[src/rtl/intdiv_pkg.sv]
// intdiv_pkg: shared SD2 digit, sign and FSM state encodings for the radix-2 non-restoring divider.
package intdiv_pkg;
    typedef enum logic [1:0] {
        ZERO   = 2'b00,
        POS1_1 = 2'b01,
        POS1_2 = 2'b10,
        NEG1   = 2'b11
    } sd2_t;
    localparam logic NEGATIVE = 1'b1;
    localparam logic POSITIVE = 1'b0;
    typedef enum logic [2:0] {IDLE, ITER, CORR, FIX, DONE} state_t;
endpackage

[src/rtl/intdiv_ctrl_if.sv]
// intdiv_ctrl_if: issue/result handshake and SD2 digit stream of the divider controller.
interface intdiv_ctrl_if #(parameter int W = 8);
    logic         start;
    logic [W-1:0] dividend;
    logic [W-1:0] divisor;
    logic         ready;
    logic [W-1:0] quot;
    logic [W-1:0] rem;
    logic         div_by_zero;
    logic         valid;
    logic         out_ready;
    logic [1:0]   q_digit;
    logic         q_digit_vld;
    logic         rem_sign;
    modport master (output start, dividend, divisor, out_ready,
                    input ready, quot, rem, div_by_zero, valid, q_digit, q_digit_vld, rem_sign);
    modport slave  (input start, dividend, divisor, out_ready,
                    output ready, quot, rem, div_by_zero, valid, q_digit, q_digit_vld, rem_sign);
endinterface

[src/rtl/intdiv_step.sv]
// intdiv_step: one combinational non-restoring iteration on the W+1 bit signed partial remainder.
module intdiv_step import intdiv_pkg::*; #(parameter int W = 8) (
    input  logic [W:0]   i_r,
    input  logic         i_a,
    input  logic [W-1:0] i_d,
    input  logic         i_sign,
    output logic [W:0]   o_r,
    output logic         o_q,
    output logic [1:0]   o_digit
);
    logic [W:0] w_sh;
    logic [W:0] w_d;
    always_comb begin
        w_sh    = {i_r[W-1:0], i_a};
        w_d     = {1'b0, i_d};
        o_r     = (i_sign == NEGATIVE) ? w_sh + w_d : w_sh - w_d;
        o_q     = ~o_r[W];
        o_digit = (i_sign == NEGATIVE) ? NEG1 : POS1_1;
    end
endmodule

[src/rtl/intdiv_ctrl.sv]
// intdiv_ctrl: iterative radix-2 non-restoring divider controller with SD2 digit output.
// Optional INTDIV_CTRL_SIGNED_EN: two's complement operands, truncating division via an extra FIX state.
module intdiv_ctrl import intdiv_pkg::*; #(parameter int W = 8) (
    input logic         clk,
    input logic         rst_n,
    intdiv_ctrl_if.slave bus
);
    localparam int CW = (W > 2) ? $clog2(W) : 1;
`ifdef INTDIV_CTRL_SIGNED_EN
    localparam state_t S_AFTER_CORR = FIX;
`else
    localparam state_t S_AFTER_CORR = DONE;
`endif
    state_t        r_state, w_next;
    logic [W:0]    r_r, w_r;
    logic [W-1:0]  r_a, r_d, r_q, r_quot, r_rem, w_ua, w_ud;
    logic [CW-1:0] r_i;
    logic          r_sign, r_dbz, w_qbit;
    logic [1:0]    w_digit;
`ifdef INTDIV_CTRL_SIGNED_EN
    logic          r_sa, r_sd;
    assign w_ua = bus.dividend[W-1] ? -bus.dividend : bus.dividend;
    assign w_ud = bus.divisor[W-1] ? -bus.divisor : bus.divisor;
`else
    assign w_ua = bus.dividend;
    assign w_ud = bus.divisor;
`endif

    intdiv_step #(.W(W)) u_step (
        .i_r(r_r), .i_a(r_a[W-1]), .i_d(r_d), .i_sign(r_sign),
        .o_r(w_r), .o_q(w_qbit), .o_digit(w_digit)
    );

    always_ff @(posedge clk or negedge rst_n)
        if (!rst_n) r_state <= IDLE;
        else        r_state <= w_next;

    always_comb begin
        w_next = r_state;
        case (r_state)
            IDLE:    if (bus.start) w_next = (bus.divisor == '0) ? DONE : ITER;
            ITER:    if (r_i == '0) w_next = CORR;
            CORR:    w_next = S_AFTER_CORR;
            FIX:     w_next = DONE;
            DONE:    if (bus.out_ready) w_next = IDLE;
            default: w_next = IDLE;
        endcase
    end

    always_ff @(posedge clk or negedge rst_n)
        if (!rst_n) begin
            r_r    <= '0;
            r_a    <= '0;
            r_d    <= '0;
            r_q    <= '0;
            r_i    <= '0;
            r_sign <= POSITIVE;
            r_quot <= '0;
            r_rem  <= '0;
            r_dbz  <= 1'b0;
`ifdef INTDIV_CTRL_SIGNED_EN
            r_sa   <= 1'b0;
            r_sd   <= 1'b0;
`endif
        end else begin
            case (r_state)
                IDLE: if (bus.start) begin
                    r_a    <= w_ua;
                    r_d    <= w_ud;
                    r_r    <= '0;
                    r_i    <= CW'(W - 1);
                    r_sign <= POSITIVE;
`ifdef INTDIV_CTRL_SIGNED_EN
                    r_sa   <= bus.dividend[W-1];
                    r_sd   <= bus.divisor[W-1];
`endif
                    if (bus.divisor == '0) begin
                        r_quot <= '1;
                        r_rem  <= bus.dividend;
                        r_dbz  <= 1'b1;
                    end
                end
                ITER: begin
                    r_r    <= w_r;
                    r_a    <= r_a << 1;
                    r_q    <= {r_q[W-2:0], w_qbit};
                    r_sign <= w_r[W];
                    r_i    <= r_i - 1'b1;
                end
                CORR: begin
                    r_quot <= r_q;
                    r_rem  <= r_r[W] ? r_r[W-1:0] + r_d : r_r[W-1:0];
                    r_dbz  <= 1'b0;
                end
`ifdef INTDIV_CTRL_SIGNED_EN
                FIX: begin
                    r_quot <= (r_sa ^ r_sd) ? -r_quot : r_quot;
                    r_rem  <= r_sa ? -r_rem : r_rem;
                end
`endif
                default: ;
            endcase
        end

    // ready is masked by rst_n so it reads 0 for the whole reset window
    assign bus.ready       = rst_n && (r_state == IDLE);
    assign bus.valid       = (r_state == DONE);
    assign bus.quot        = r_quot;
    assign bus.rem         = r_rem;
    assign bus.div_by_zero = r_dbz;
    assign bus.q_digit     = (r_state == ITER) ? w_digit : ZERO;
    assign bus.q_digit_vld = (r_state == ITER);
    assign bus.rem_sign    = r_sign;
endmodule

[src/flat_wrapper.sv]
// flat-port wrapper written by rule: the top's interface ports become plain ports
module intdiv_ctrl_flat import intdiv_pkg::*;
#(parameter int W = 8)
  (clk, rst_n, bus_start, bus_dividend, bus_divisor, bus_out_ready, bus_ready, bus_quot, bus_rem, bus_div_by_zero, bus_valid, bus_q_digit, bus_q_digit_vld, bus_rem_sign);
  intdiv_ctrl_if #(.W(W)) bus_i ();
  input logic clk;
  input logic rst_n;
  input wire logic [$bits(bus_i.start)-1:0] bus_start;
  input wire logic [$bits(bus_i.dividend)-1:0] bus_dividend;
  input wire logic [$bits(bus_i.divisor)-1:0] bus_divisor;
  input wire logic [$bits(bus_i.out_ready)-1:0] bus_out_ready;
  output wire logic [$bits(bus_i.ready)-1:0] bus_ready;
  output wire logic [$bits(bus_i.quot)-1:0] bus_quot;
  output wire logic [$bits(bus_i.rem)-1:0] bus_rem;
  output wire logic [$bits(bus_i.div_by_zero)-1:0] bus_div_by_zero;
  output wire logic [$bits(bus_i.valid)-1:0] bus_valid;
  output wire logic [$bits(bus_i.q_digit)-1:0] bus_q_digit;
  output wire logic [$bits(bus_i.q_digit_vld)-1:0] bus_q_digit_vld;
  output wire logic [$bits(bus_i.rem_sign)-1:0] bus_rem_sign;
  assign bus_i.start = bus_start;
  assign bus_i.dividend = bus_dividend;
  assign bus_i.divisor = bus_divisor;
  assign bus_i.out_ready = bus_out_ready;
  assign bus_ready = bus_i.ready;
  assign bus_quot = bus_i.quot;
  assign bus_rem = bus_i.rem;
  assign bus_div_by_zero = bus_i.div_by_zero;
  assign bus_valid = bus_i.valid;
  assign bus_q_digit = bus_i.q_digit;
  assign bus_q_digit_vld = bus_i.q_digit_vld;
  assign bus_rem_sign = bus_i.rem_sign;
  intdiv_ctrl #(.W(W)) u_core (.clk(clk), .rst_n(rst_n), .bus(bus_i));
endmodule
[config.mk]
export PLATFORM = ihp-sg13g2
export DESIGN_NAME = intdiv_ctrl_flat
export DESIGN_NICKNAME = d
export VERILOG_FILES = /design/src/rtl/intdiv_pkg.sv /design/src/rtl/intdiv_ctrl_if.sv /design/src/rtl/intdiv_step.sv /design/src/rtl/intdiv_ctrl.sv /design/src/flat_wrapper.sv
export SDC_FILE = /design/constraint.sdc
export NUM_CORES = 1
export LEC_CHECK = 0
export ABC_AREA = 1
export BUFFER_PORTS_ARGS = -buffer_cell sg13g2_buf_2
export CORE_AREA = 22 22 140 143
export CTS_CLUSTER_DIAMETER = 80
export DETAILED_ROUTE_END_ITERATION = 10
export DIE_AREA = 0 0 162 165
export GPL_TIMING_DRIVEN = 1
export PLACE_DENSITY = 0.65
export SKIP_LAST_GASP = 1
export SYNTH_ARGS = -nofsm -noshare
export SYNTH_HDL_FRONTEND = slang
export SYNTH_SLANG_ARGS = --single-unit
[constraint.sdc]
create_clock -name clk -period 4.35 [get_ports clk]
set_clock_uncertainty 0.1 [all_clocks]
set_input_delay 0.6525 -clock clk [delete_from_list [all_inputs] [get_ports clk]]
set_output_delay 0.6525 -clock clk [all_outputs]
set_load 0.05 [all_outputs]
== After elaboration in Yosys (flattened, before gate mapping) ==
Index checks and enable logic that the tools add are counted.
W data, S select, Z words.
Word-level totals
  flip-flop bits (word level): 57
  logic and storage cells: 60
  output and inout bits: 23
  input port bits: 20
Operators by class
  add/subtract/negate cells: 4
  reductions and logical operators: 11
  mux-type cells: 26
  eq/ne operators: 8
  bitwise gates (word level): 1
Operators with widths (count)
  $mux W8: 6
  $pmux W8 S2: 3
  $mux W9: 2
  $pmux W9 S2: 1
  $mux W3: 5
  $pmux W3 S4: 1
  $add A9 B8 Y9: 1
  $sub A9 B8 Y9: 1
  $add A8 B8 Y8: 1
  $logic_not A8 Y1: 1
  $eq A3 B2 Y1 const B: 2
  $logic_not A3 Y1: 2
  $pmux W3 S2: 1
  $reduce_and A3 Y1: 2
  $mux W2: 2
  $ne A2 B1 Y1 const B: 2
  $ne A2 B2 Y1 const B: 2
  $pmux W1 S2: 2
  $reduce_and A2 Y1: 2
  $reduce_bool A2 Y1: 2
  $eq A3 B1 Y1 const B: 1
  $eq A3 B3 Y1 const B: 1
  $mux W1: 3
  $sub A3 B1 Y3 const B: 1
  3 further kinds: 3

== Logic depth before layout (Yosys ltp) ==
Gate-level depths: netlist (run 1).
  depth in word-level cells: 4
  gate-level depth with buffers: 19
  gate-level depth less buffers: 19

== Hierarchy ==
A second synthesis (run 1) with hierarchy kept.
Second synthesis, totals
  cell total of the unflattened synthesis: 386
  area, all modules: 5673.2 µm²
Modules (own cells, without submodules)
  intdiv_ctrl: seq. area each 2743.4 µm², area an instance 4920.2 µm², cells an instance 313, instances 1
  intdiv_step: seq. area each 0.0 µm², area an instance 753.0 µm², cells an instance 73, instances 1

== Least setup slack after synthesis (run 1) ==
OpenSTA, ideal clock, no wires.
  kind: reg2out
  from: reg u_core.r_state[0]
  to: out bus_q_digit[0]
  required time: 3.597 ns
  arrival: 1.023 ns
  path buffers: 3
  stages on the path, launching flop included: 6
  path slack: 2.575 ns
  cell sequence: dfrbpq_1 > inv_1 > nor3_1 > buf_1 > buf_1 > buf_1
On the way
  longest elaborated chain between the ends: 2
Ends and longest elaborated chain
  from (decl): RTL line intdiv_ctrl.sv:14  | state_t r_state, w_next;
  from (signal assigned): RTL line intdiv_ctrl.sv:36  | else r_state <= w_next;
  $eq A3 B1 Y1
  net bus_q_digit_vld: RTL line flat_wrapper.sv:18  | output wire logic [$bits(bus_i.q_digit_vld)-1:0] bus_q_digit_vld;
  $mux W2: RTL line intdiv_ctrl.sv:111  | assign bus.q_digit = (r_state == ITER) ? w_digit : ZERO;
  to (decl): RTL line flat_wrapper.sv:17  | output wire logic [$bits(bus_i.q_digit)-1:0] bus_q_digit;
The timed path passes the listed nets, and every way through them passes these cells.

== Worst setup path in the final report (run 1) ==
  from: reg u_core.r_state[0]
  to: out bus_q_digit[1]
On the way
  longest elaborated chain between the ends: 2
Ends and longest elaborated chain (RTL line)
  $eq A3 B1 Y1: intdiv_ctrl.sv:111
  $mux W2: intdiv_ctrl.sv:111
No other way between the ends.

==> flow_metrics.env, run 1 <==
export IMPL_place_gp_congestion=0.501
export IMPL_ys_flop_type="dfrbpq_1"
export IMPL_rr_worst_depth=18
export IMPL_initial_utilization_pct=39.7
export IMPL_rows=31
export IMPL_nNetsFinal=454
export IMPL_ctsLongestPathBuffers=2
export IMPL_wl_per_cell_um=24.4
export IMPL_cts_hold_fix_buffers=0
export IMPL_max_freq_ghz=0.483
export IMPL_dieArea_sq_um=26700
export IMPL_metal4_wirelength_um=100
export IMPL_fp_dieW_um=162
export IMPL_synthesis_area_sq_um=5480
export IMPL_ys_seq_area_share_pct=50.1
export IMPL_fanout_violations=0
export IMPL_worstSetupEndpointType="output pin"
export IMPL_hold_class="flop to flop"
export IMPL_coreArea_sq_um=13800
export IMPL_cts_sinks=56
export IMPL_crit_family="buffers and inverters"
export IMPL_syn2layout_area_growth_pct=10.8
export IMPL_initialDrtViolationCount=108
export IMPL_cap_viol_max_count=0
export IMPL_cts_tree="built"
export IMPL_crit_chain="inv_1 > nor3_1 > inv_1 > nor2_1 > buf_2"
export IMPL_critical_path_arrival_ns=1.32
export IMPL_grt_usage_pct=5.61
export IMPL_synth_most_common_cell="nand2_1"
export IMPL_cts_max_level=3
export IMPL_io_pins=43
export IMPL_viasPerCell=5.87
export IMPL_hpwlAfterDp_um=8430
export IMPL_antenna_cells=0
export IMPL_path_max_fanout=7
export IMPL_worstMarginPinSlew_ns=0.400
export IMPL_setup_worst_path_start="u_core.r_state[0]"
export IMPL_cts_root_buf="buf_4"
export IMPL_synth_nets=390
export IMPL_max_stage_delay_ns=0.32
export IMPL_cts_setup_buffers=0
export IMPL_rsz0062_at_grt="no"
export IMPL_r2r_start="u_core.bus.rem_sign"
export IMPL_portBuffers=42
export IMPL_final_cells=432
export IMPL_synth_warning_count=1
export IMPL_vias=2536
export IMPL_cp_slowest_cell="nor3_1"
export IMPL_drtAntennaViolNets=0
export IMPL_dpl_cell_count=423
export IMPL_synth_commonest_cells="nand2_1 (65), o21ai_1 (58), dfrbpq_1 (56)"
export IMPL_critPathRequiredTime_ns=3.60
export IMPL_finalHoldViolations=0
export IMPL_grt_max_degree=9
export IMPL_start_kind="flop"
export IMPL_ys_ff_latch=56
export IMPL_yosysUniqueCellTypes=23
export IMPL_wl_metal2_um=5250
export IMPL_yosys_top_cells_area="dfrbpq_1 (50%), o21ai_1 (9.6%), nand2_1 (8.6%), a21oi_1 (5.0%), inv_1 (4.6%)"
export IMPL_timing_worst_setup_path_type="flop to output pin"
export IMPL_die_h_um=165
export IMPL_post_route_min_period_ns=2.07
export IMPL_setup_viol=0
export IMPL_worstSetupEndpoint="bus_q_digit[1]"
export IMPL_synth_top_cell_by_area="dfrbpq_1"
export IMPL_drv_slew=0
export IMPL_route_metal3_wl_um=5170
export IMPL_cts_resized=0
export IMPL_crit_buf_inv=3
export IMPL_first_pass_iters=4
export IMPL_drive_gt1_share_pct=15.0
export IMPL_taps=0
export IMPL_antenna_found_initial=0
export IMPL_wirelength_um=10500
export IMPL_cp_depth=5
export IMPL_synth_cells=370
export IMPL_fillers=877
export IMPL_rr_endpoint="u_core.r_q[0]"
export IMPL_outcome="finished, final reports clean"
export IMPL_fin_tns_setup_ns=0
export IMPL_drc=0
export IMPL_reg2reg_slack_ns=2.42
export IMPL_numCtsBuffers=9
export IMPL_grt_pass1_wl_um=16800
export IMPL_post_synth_cell_area_avg_sq_um=14.8
export IMPL_slew_headroom_pct=84.0
export IMPL_first_global_vias=2690
export IMPL_clk_latency_ns=0.23
export IMPL_cp_common_cell="inv_1"
export IMPL_grt_ovfl_total=0
export IMPL_synth_top_area_share_pct=50.1
export IMPL_clk_pin_slew_ns=0.05
export IMPL_post_route_period_util_pct=47.6
-- worst register-to-register path, stage delays in order, from the launching register on --
cell	delay (ns)
dfrbpq_1	0.30
inv_2	0.11
nor2b_2	0.11
xnor2_1	0.11
xnor2_1	0.14
o21ai_1	0.20
nand2_1	0.10
nand2_2	0.06
nand2_2	0.06
nand2_2	0.05
nand2_2	0.05
nand2_2	0.05
nand2_2	0.05
nand2_2	0.05
nand2_2	0.06
nand2_1	0.05
nand2b_2	0.05
nor2b_2	0.09
nor2b_2	0.04
-- sequential cells by signal (all words and copies together) (netlist names) --
name                    flops
u_core.r_q                  8
u_core.bus.rem_sign         1
u_core.r_r                  8
u_core.bus.rem              8
u_core.r_state              3
u_core.r_i                  3
u_core.r_a                  8
u_core.r_d                  8
u_core.bus.div_by_zero      1
u_core.bus.quot             8
-- layout make-up --
cell class | count | area, sq um | share of cell area, %
Inverter | 47 | 258 | 4.25
Timing Repair Buffer | 67 | 562 | 9.27
Sequential cell | 56 | 2740 | 45.2
Clock buffer | 9 | 131 | 2.15
Multi-Input combinational cell | 253 | 2370 | 39.1
-- per-layer routing --
| metal | track usage [%] | up-vias | share of wire [%] |
|---|---|---|---|
| Metal1 | - | 1366 | - |
| Metal3 | 9.68 | 22 | 49 |
| Metal5 | 0 | - | 0 |
| Metal4 | 0 | 0 | 0.95 |
| Metal2 | 13.2 | 1148 | 50 |
-- stage by stage --
stage               area (sq um)  hold slack (ns)  setup slack (ns)  utilization, %
global placement            5940            0.173              2.38            43.1
CTS                         6070            0.194              2.24            44.0
global route                6070            0.207              2.08            44.0
detailed placement          5940            0.179              2.31            43.1
finish                      6070            0.193              2.28            44.0
floorplan                   5480            0.165              2.57               -
-- how the worst min path moves through the flow --
stage / startpoint / depth (start not counted) / end
global placement: u_core.r_q[6] / 2 / u_core.r_q[7]
global route: u_core.r_a[2] / 2 / u_core.r_a[2]
floorplan: u_core.r_a[1] / 2 / u_core.r_a[1]
detailed placement: u_core.r_a[2] / 2 / u_core.r_a[2]
CTS: u_core.r_a[2] / 2 / u_core.r_a[2]
finish: u_core.r_a[2] / 2 / u_core.r_a[2]
-- cell usage in the layout, fill, tap and decap left out --
master / Yosys / routed
a21o_1: 1 / 1
a21oi_1: 30 / 30
a22oi_1: 12 / 12
and2_1: 1 / 1
buf_1: 14 / 25
buf_2: 0 / 42
buf_4: 0 / 9
dfrbpq_1: 56 / 56
inv_1: 46 / 46
inv_2: 1 / 1
mux2_1: 4 / 4
nand2_1: 65 / 65
nand2_2: 8 / 8
nand2b_1: 10 / 10
nand2b_2: 1 / 1
nand3_1: 7 / 7
nor2_1: 18 / 18
nor2_2: 1 / 1
nor2b_1: 5 / 5
nor2b_2: 3 / 3
nor3_1: 3 / 3
nor4_1: 2 / 2
o21ai_1: 58 / 58
xnor2_1: 15 / 15
xor2_1: 9 / 9
-- logic make-up after synthesis --
group           share of synthesized area, %
simple gates                            18.5
compound gates                          17.2
buf+inv                                 6.56
flops                                   50.1
xor+xnor                                6.36
mux                                     1.33
Power of run 1 is left out: the tool's default activity adds up to more than one toggle a clock period on the data nets, which glitch-free logic cannot reach.
==> run 2, diff against run 1 <==
--- a/config.mk
+++ b/config.mk
@@ -12,7 +12,7 @@
 export DETAILED_ROUTE_END_ITERATION = 10
 export DIE_AREA = 0 0 162 165
 export GPL_TIMING_DRIVEN = 1
-export PLACE_DENSITY = 0.65
+export PLACE_DENSITY = 0.68
 export SKIP_LAST_GASP = 1
 export SYNTH_ARGS = -nofsm -noshare
 export SYNTH_HDL_FRONTEND = slang
==> constraint.sdc (replaced) <==
create_clock -name clk -period 1.7 [get_ports clk]
set_clock_uncertainty 0.1 [all_clocks]
set_input_delay 0.255 -clock clk [delete_from_list [all_inputs] [get_ports clk]]
set_output_delay 0.255 -clock clk [all_outputs]
set_load 0.05 [all_outputs]
==> flow_metrics.env, run 2 (synthesized netlist as in run 1, its figures left out) <==
export IMPL_nNetsFinal=481
export IMPL_first_global_vias=2692
export IMPL_rows=31
export IMPL_reg2reg_slack_ns=-0.01
export IMPL_grt_ovfl_total=0
export IMPL_io_pins=43
export IMPL_initialDrtViolationCount=162
export IMPL_post_route_period_util_pct=101
export IMPL_worstSetupEndpointType="flop"
export IMPL_clk_latency_ns=0.24
export IMPL_cts_hold_fix_buffers=0
export IMPL_metal4_wirelength_um=181
export IMPL_layout_common_cells="nand2_1 (62), o21ai_1 (58), buf_1 (56), dfrbpq_1 (52), inv_1 (46)"
export IMPL_worstMarginPinSlew_ns=0.247
export IMPL_critPathRequiredTime_ns=1.72
export IMPL_start_kind="flop"
export IMPL_cts_tree="built"
export IMPL_initial_utilization_pct=39.7
export IMPL_coreArea_sq_um=13800
export IMPL_dpl_cell_count=440
export IMPL_slew_headroom_pct=90.1
export IMPL_numCtsBuffers=9
export IMPL_outcome="complete, but fails checks"
export IMPL_place_gp_congestion=0.503
export IMPL_placed_area_sq_um=6070
export IMPL_hold_class="input pin to flop"
export IMPL_violations="negative setup slack"
export IMPL_grt_usage_pct=5.56
export IMPL_wirelength_um=10700
export IMPL_dieArea_sq_um=26700
export IMPL_cap_viol_max_count=0
export IMPL_hpwlAfterDp_um=8350
export IMPL_cts_sinks=56
export IMPL_grt_pass1_wl_um=16700
export IMPL_taps=0
export IMPL_setup_ws_ns=-0.00955
export IMPL_grt_max_degree=9
export IMPL_antenna_cells=0
export IMPL_final_cells=466
export IMPL_setup_viol=1
export IMPL_max_freq_ghz=0.585
export IMPL_drtAntennaViolNets=0
export IMPL_viasPerCell=5.63
export IMPL_route_metal3_wl_um=4870
export IMPL_fanout_violations=0
export IMPL_syn2layout_area_growth_pct=15.9
export IMPL_path_max_fanout=5
export IMPL_die_h_um=165
export IMPL_post_route_min_period_ns=1.71
export IMPL_drive_gt1_share_pct=16.5
export IMPL_drc=0
export IMPL_fin_area_sq_um=6350
export IMPL_timing_worst_setup_path_type="flop to flop"
export IMPL_drv_slew=0
export IMPL_layout_commonest_cell="nand2_1"
export IMPL_critical_path_arrival_ns=1.73
export IMPL_finalHoldViolations=0
export IMPL_fp_dieW_um=162
export IMPL_vias=2622
export IMPL_cts_max_level=3
export IMPL_wl_per_cell_um=23.0
export IMPL_rsz0062_at_grt="yes"
export IMPL_antenna_found_initial=0
export IMPL_cts_root_buf="buf_4"
export IMPL_first_pass_iters=4
export IMPL_portBuffers=42
export IMPL_wl_metal2_um=5660
export IMPL_clk_pin_slew_ns=0.06
export IMPL_ctsLongestPathBuffers=2
run 2: per-stage QoR:
stage               setup slack, ns  hold WS, ns  utilization (%)  setup TNS, ns
floorplan                    0.0531        0.165                -              0
global placement             0.0426        0.172             44.0              0
detailed placement          -0.0313        0.179             44.0        -0.0313
CTS                          0.0230       0.0743             45.4              0
global route                 -0.146       0.0700             46.1         -0.434
finish                     -0.00955       0.0869             46.1       -0.00955
run 2: layer usage:
| layer | vias up | track usage (%) | share of wire, % |
|---|---|---|---|
| Metal1 | 1433 | - | - |
| Metal3 | 31 | 8.99 | 45 |
| Metal4 | 0 | 0 | 1.7 |
| Metal5 | - | 0 | 0 |
| Metal2 | 1158 | 13.9 | 53 |
run 2: area by class of cell:
type                       count  area (sq um)
inverter                      47           258
multi-input combinational    253          2400
timing repair buffer          94           764
fill                         842          7430
sequential                    56          2750
clock buffer                  16           181
run 2: worst paths after layout:
check / start / to / cells after the start
min reg2reg: u_core.r_a[3] / u_core.r_a[3] / 2
max in group asynchronous: rst_n / u_core.r_r[0] / 3
min in group asynchronous: rst_n / u_core.bus.quot[7] / 2
max: u_core.r_d[1] / u_core.r_q[0] / 12
max reg2reg: u_core.r_d[1] / u_core.r_q[0] / 12
min: bus_divisor[2] / u_core.r_d[2] / 3
run 2: timing repair:
action	CTS	global route
pin swaps	1	10
endpoints found under the setup margin	1	5
resized for setup	1	8
setup buffers	1	9
run 2: critical path, cell delays in order (launching register included):
cell      delay (ns)
dfrbpq_2        0.21
nor2_2          0.09
nand3_1         0.16
nor3_1          0.18
inv_1           0.06
o21ai_1         0.14
xnor2_1         0.15
xnor2_1         0.18
nand2_2         0.09
nand3_1         0.06
nand2_1         0.07
nor2b_2         0.06
nor2b_2         0.03
Power of run 2 is left out for the same reason.
==> run 3, diff against run 2 <==
--- a/config.mk
+++ b/config.mk
@@ -8,10 +8,12 @@
 export ABC_AREA = 1
 export BUFFER_PORTS_ARGS = -buffer_cell sg13g2_buf_2
 export CORE_AREA = 22 22 140 143
+export CTS_BUF_LIST = sg13g2_buf_16
 export CTS_CLUSTER_DIAMETER = 80
 export DETAILED_ROUTE_END_ITERATION = 10
 export DIE_AREA = 0 0 162 165
 export GPL_TIMING_DRIVEN = 1
+export MAX_ROUTING_LAYER = Metal4
 export PLACE_DENSITY = 0.68
 export SKIP_LAST_GASP = 1
 export SYNTH_ARGS = -nofsm -noshare
==> flow_metrics.env, run 3 (synthesized netlist as in run 1, its figures left out) <==
export IMPL_wirelength_um=11000
export IMPL_hpwlAfterDp_um=8350
export IMPL_place_ws_ns=-0.0313
export IMPL_critical_path_arrival_ns=1.62
export IMPL_cts_max_level=3
export IMPL_drv_slew=0
export IMPL_io_pins=43
export IMPL_rr_worst_depth=19
export IMPL_antenna_found_initial=0
export IMPL_max_freq_ghz=0.597
export IMPL_cts_root_buf="buf_16"
export IMPL_coreArea_sq_um=13800
export IMPL_syn2layout_area_growth_pct=21.3
export IMPL_first_global_vias=2718
export IMPL_layout_commonest_cell="nand2_1"
export IMPL_post_route_period_util_pct=98.6
export IMPL_drtAntennaViolNets=0
export IMPL_cts_sinks=56
export IMPL_route_metal3_wl_um=4940
export IMPL_antenna_cells=0
export IMPL_wl_metal2_um=5810
export IMPL_die_h_um=165
export IMPL_viasPerCell=5.65
export IMPL_worstMarginPinSlew_ns=0.249
export IMPL_nNetsFinal=484
export IMPL_top_layer_used="Metal4"
export IMPL_layout_common_cells="nand2_1 (63), o21ai_1 (58), inv_1 (53), buf_1 (52), dfrbpq_1 (52)"
export IMPL_whs_endpoint="u_core.r_a[0]"
export IMPL_final_cells=469
export IMPL_numCtsBuffers=9
export IMPL_hold_class="input pin to flop"
export IMPL_critPathRequiredTime_ns=1.65
export IMPL_initial_utilization_pct=39.7
export IMPL_place_gp_congestion=0.622
export IMPL_holdPathStages=3
export IMPL_dieArea_sq_um=26700
export IMPL_first_pass_iters=4
export IMPL_worstSetupEndpointType="flop"
export IMPL_start_kind="flop"
export IMPL_grt_pass1_wl_um=16900
export IMPL_ctsLongestPathBuffers=2
export IMPL_rows=31
export IMPL_fp_dieW_um=162
export IMPL_grt_ovfl_total=0
export IMPL_outcome="finished, final reports clean"
export IMPL_setup_ws_ns=0.0240
export IMPL_setup_viol=0
export IMPL_fillers=820
export IMPL_slew_headroom_pct=90.1
export IMPL_rsz0062_at_grt="yes"
export IMPL_cts_tree="built"
export IMPL_worstHoldStart="bus_dividend[0]"
export IMPL_clk_latency_ns=0.16
export IMPL_drive_gt1_share_pct=16.6
export IMPL_vias=2650
export IMPL_portBuffers=42
export IMPL_r2r_start="u_core.bus.rem_sign"
export IMPL_fin_util_pct=48.2
export IMPL_initialDrtViolationCount=146
export IMPL_rr_endpoint="u_core.r_q[0]"
export IMPL_timing_worst_setup_path_type="flop to flop"
export IMPL_dpl_cell_count=440
export IMPL_taps=0
export IMPL_reg2reg_slack_ns=0.02
export IMPL_cap_viol_max_count=0
export IMPL_drc=0
export IMPL_post_route_min_period_ns=1.68
export IMPL_wl_per_cell_um=23.4
export IMPL_fanout_violations=0
export IMPL_metal4_wirelength_um=218
export IMPL_path_max_fanout=4
export IMPL_finalHoldViolations=0
export IMPL_grt_max_degree=9
export IMPL_clk_pin_slew_ns=0.03
export IMPL_grt_usage_pct=7.85
-- run 3: changes by cell type in the layout (fill, tap and decap cells not counted), sizes merged --
cell,delta
inv,+7
buf,-4
-- run 3: layer usage --
layer,track usage [%],up-vias
Metal5,-,-
Metal1,-,1441
Metal4,0,0
Metal3,8.75,35
Metal2,14.5,1174
-- run 3: worst max path at each step --
stage / cells past startpoint / end / slack (ns) / from
2_1_floorplan: 18 / u_core.r_q[0] / 0.05 / u_core.bus.rem_sign
3_3_place_gp: 16 / u_core.bus.rem[7] / 0.04 / u_core.r_d[1]
3_5_place_dp: 16 / u_core.bus.rem[7] / -0.03 / u_core.r_d[1]
4_1_cts: 14 / u_core.r_q[0] / 0.001 / u_core.r_d[1]
5_1_grt: 14 / u_core.r_q[0] / -0.1 / u_core.r_d[2]
6_report: 19 / u_core.r_q[0] / 0.02 / u_core.bus.rem_sign
-- run 3: repair_timing --
item	CTS	global route
endpoints found under the setup margin	2	5
gates resized for setup	0	10
pin swaps	2	14
setup buffers	2	11
hold buffers	0	0
-- run 3: critical path: stages, from the launching register on --
cell      delay [ns]
dfrbpq_2        0.20
inv_2           0.03
nor2b_2         0.11
nand2_1         0.09
a21oi_1         0.12
a21oi_1         0.07
o21ai_1         0.13
nand2_1         0.09
nand2_2         0.05
nand2_2         0.05
nand2_2         0.05
nand2_2         0.05
nand2_2         0.05
nand2_2         0.05
nand2_2         0.04
nand2_2         0.06
nand3_1         0.05
nand2_1         0.07
nor2b_2         0.06
nor2b_2         0.03
-- run 3: cell type report --
type,count,area (sq um),area share [%]
clock buffers,9,408,6.14
clock inverters,7,38.1,0.573
inverters,47,258,3.88
multi-input cells,253,2400,36.2
flip-flops and latches,56,2750,41.4
repair buffers,97,786,11.8
-- run 3: stage by stage --
stage | hold slack (ns) | cell area, sq um | setup TNS [ns]
2_1_floorplan | 0.165 | 5480 | 0
3_3_place_gp | 0.172 | 6070 | 0
3_5_place_dp | 0.179 | 6070 | -0.0313
4_1_cts | 0.155 | 6530 | 0
5_1_grt | 0.162 | 6640 | -0.348
6_report | 0.166 | 6640 | 0
Power of run 3 is left out for the same reason.
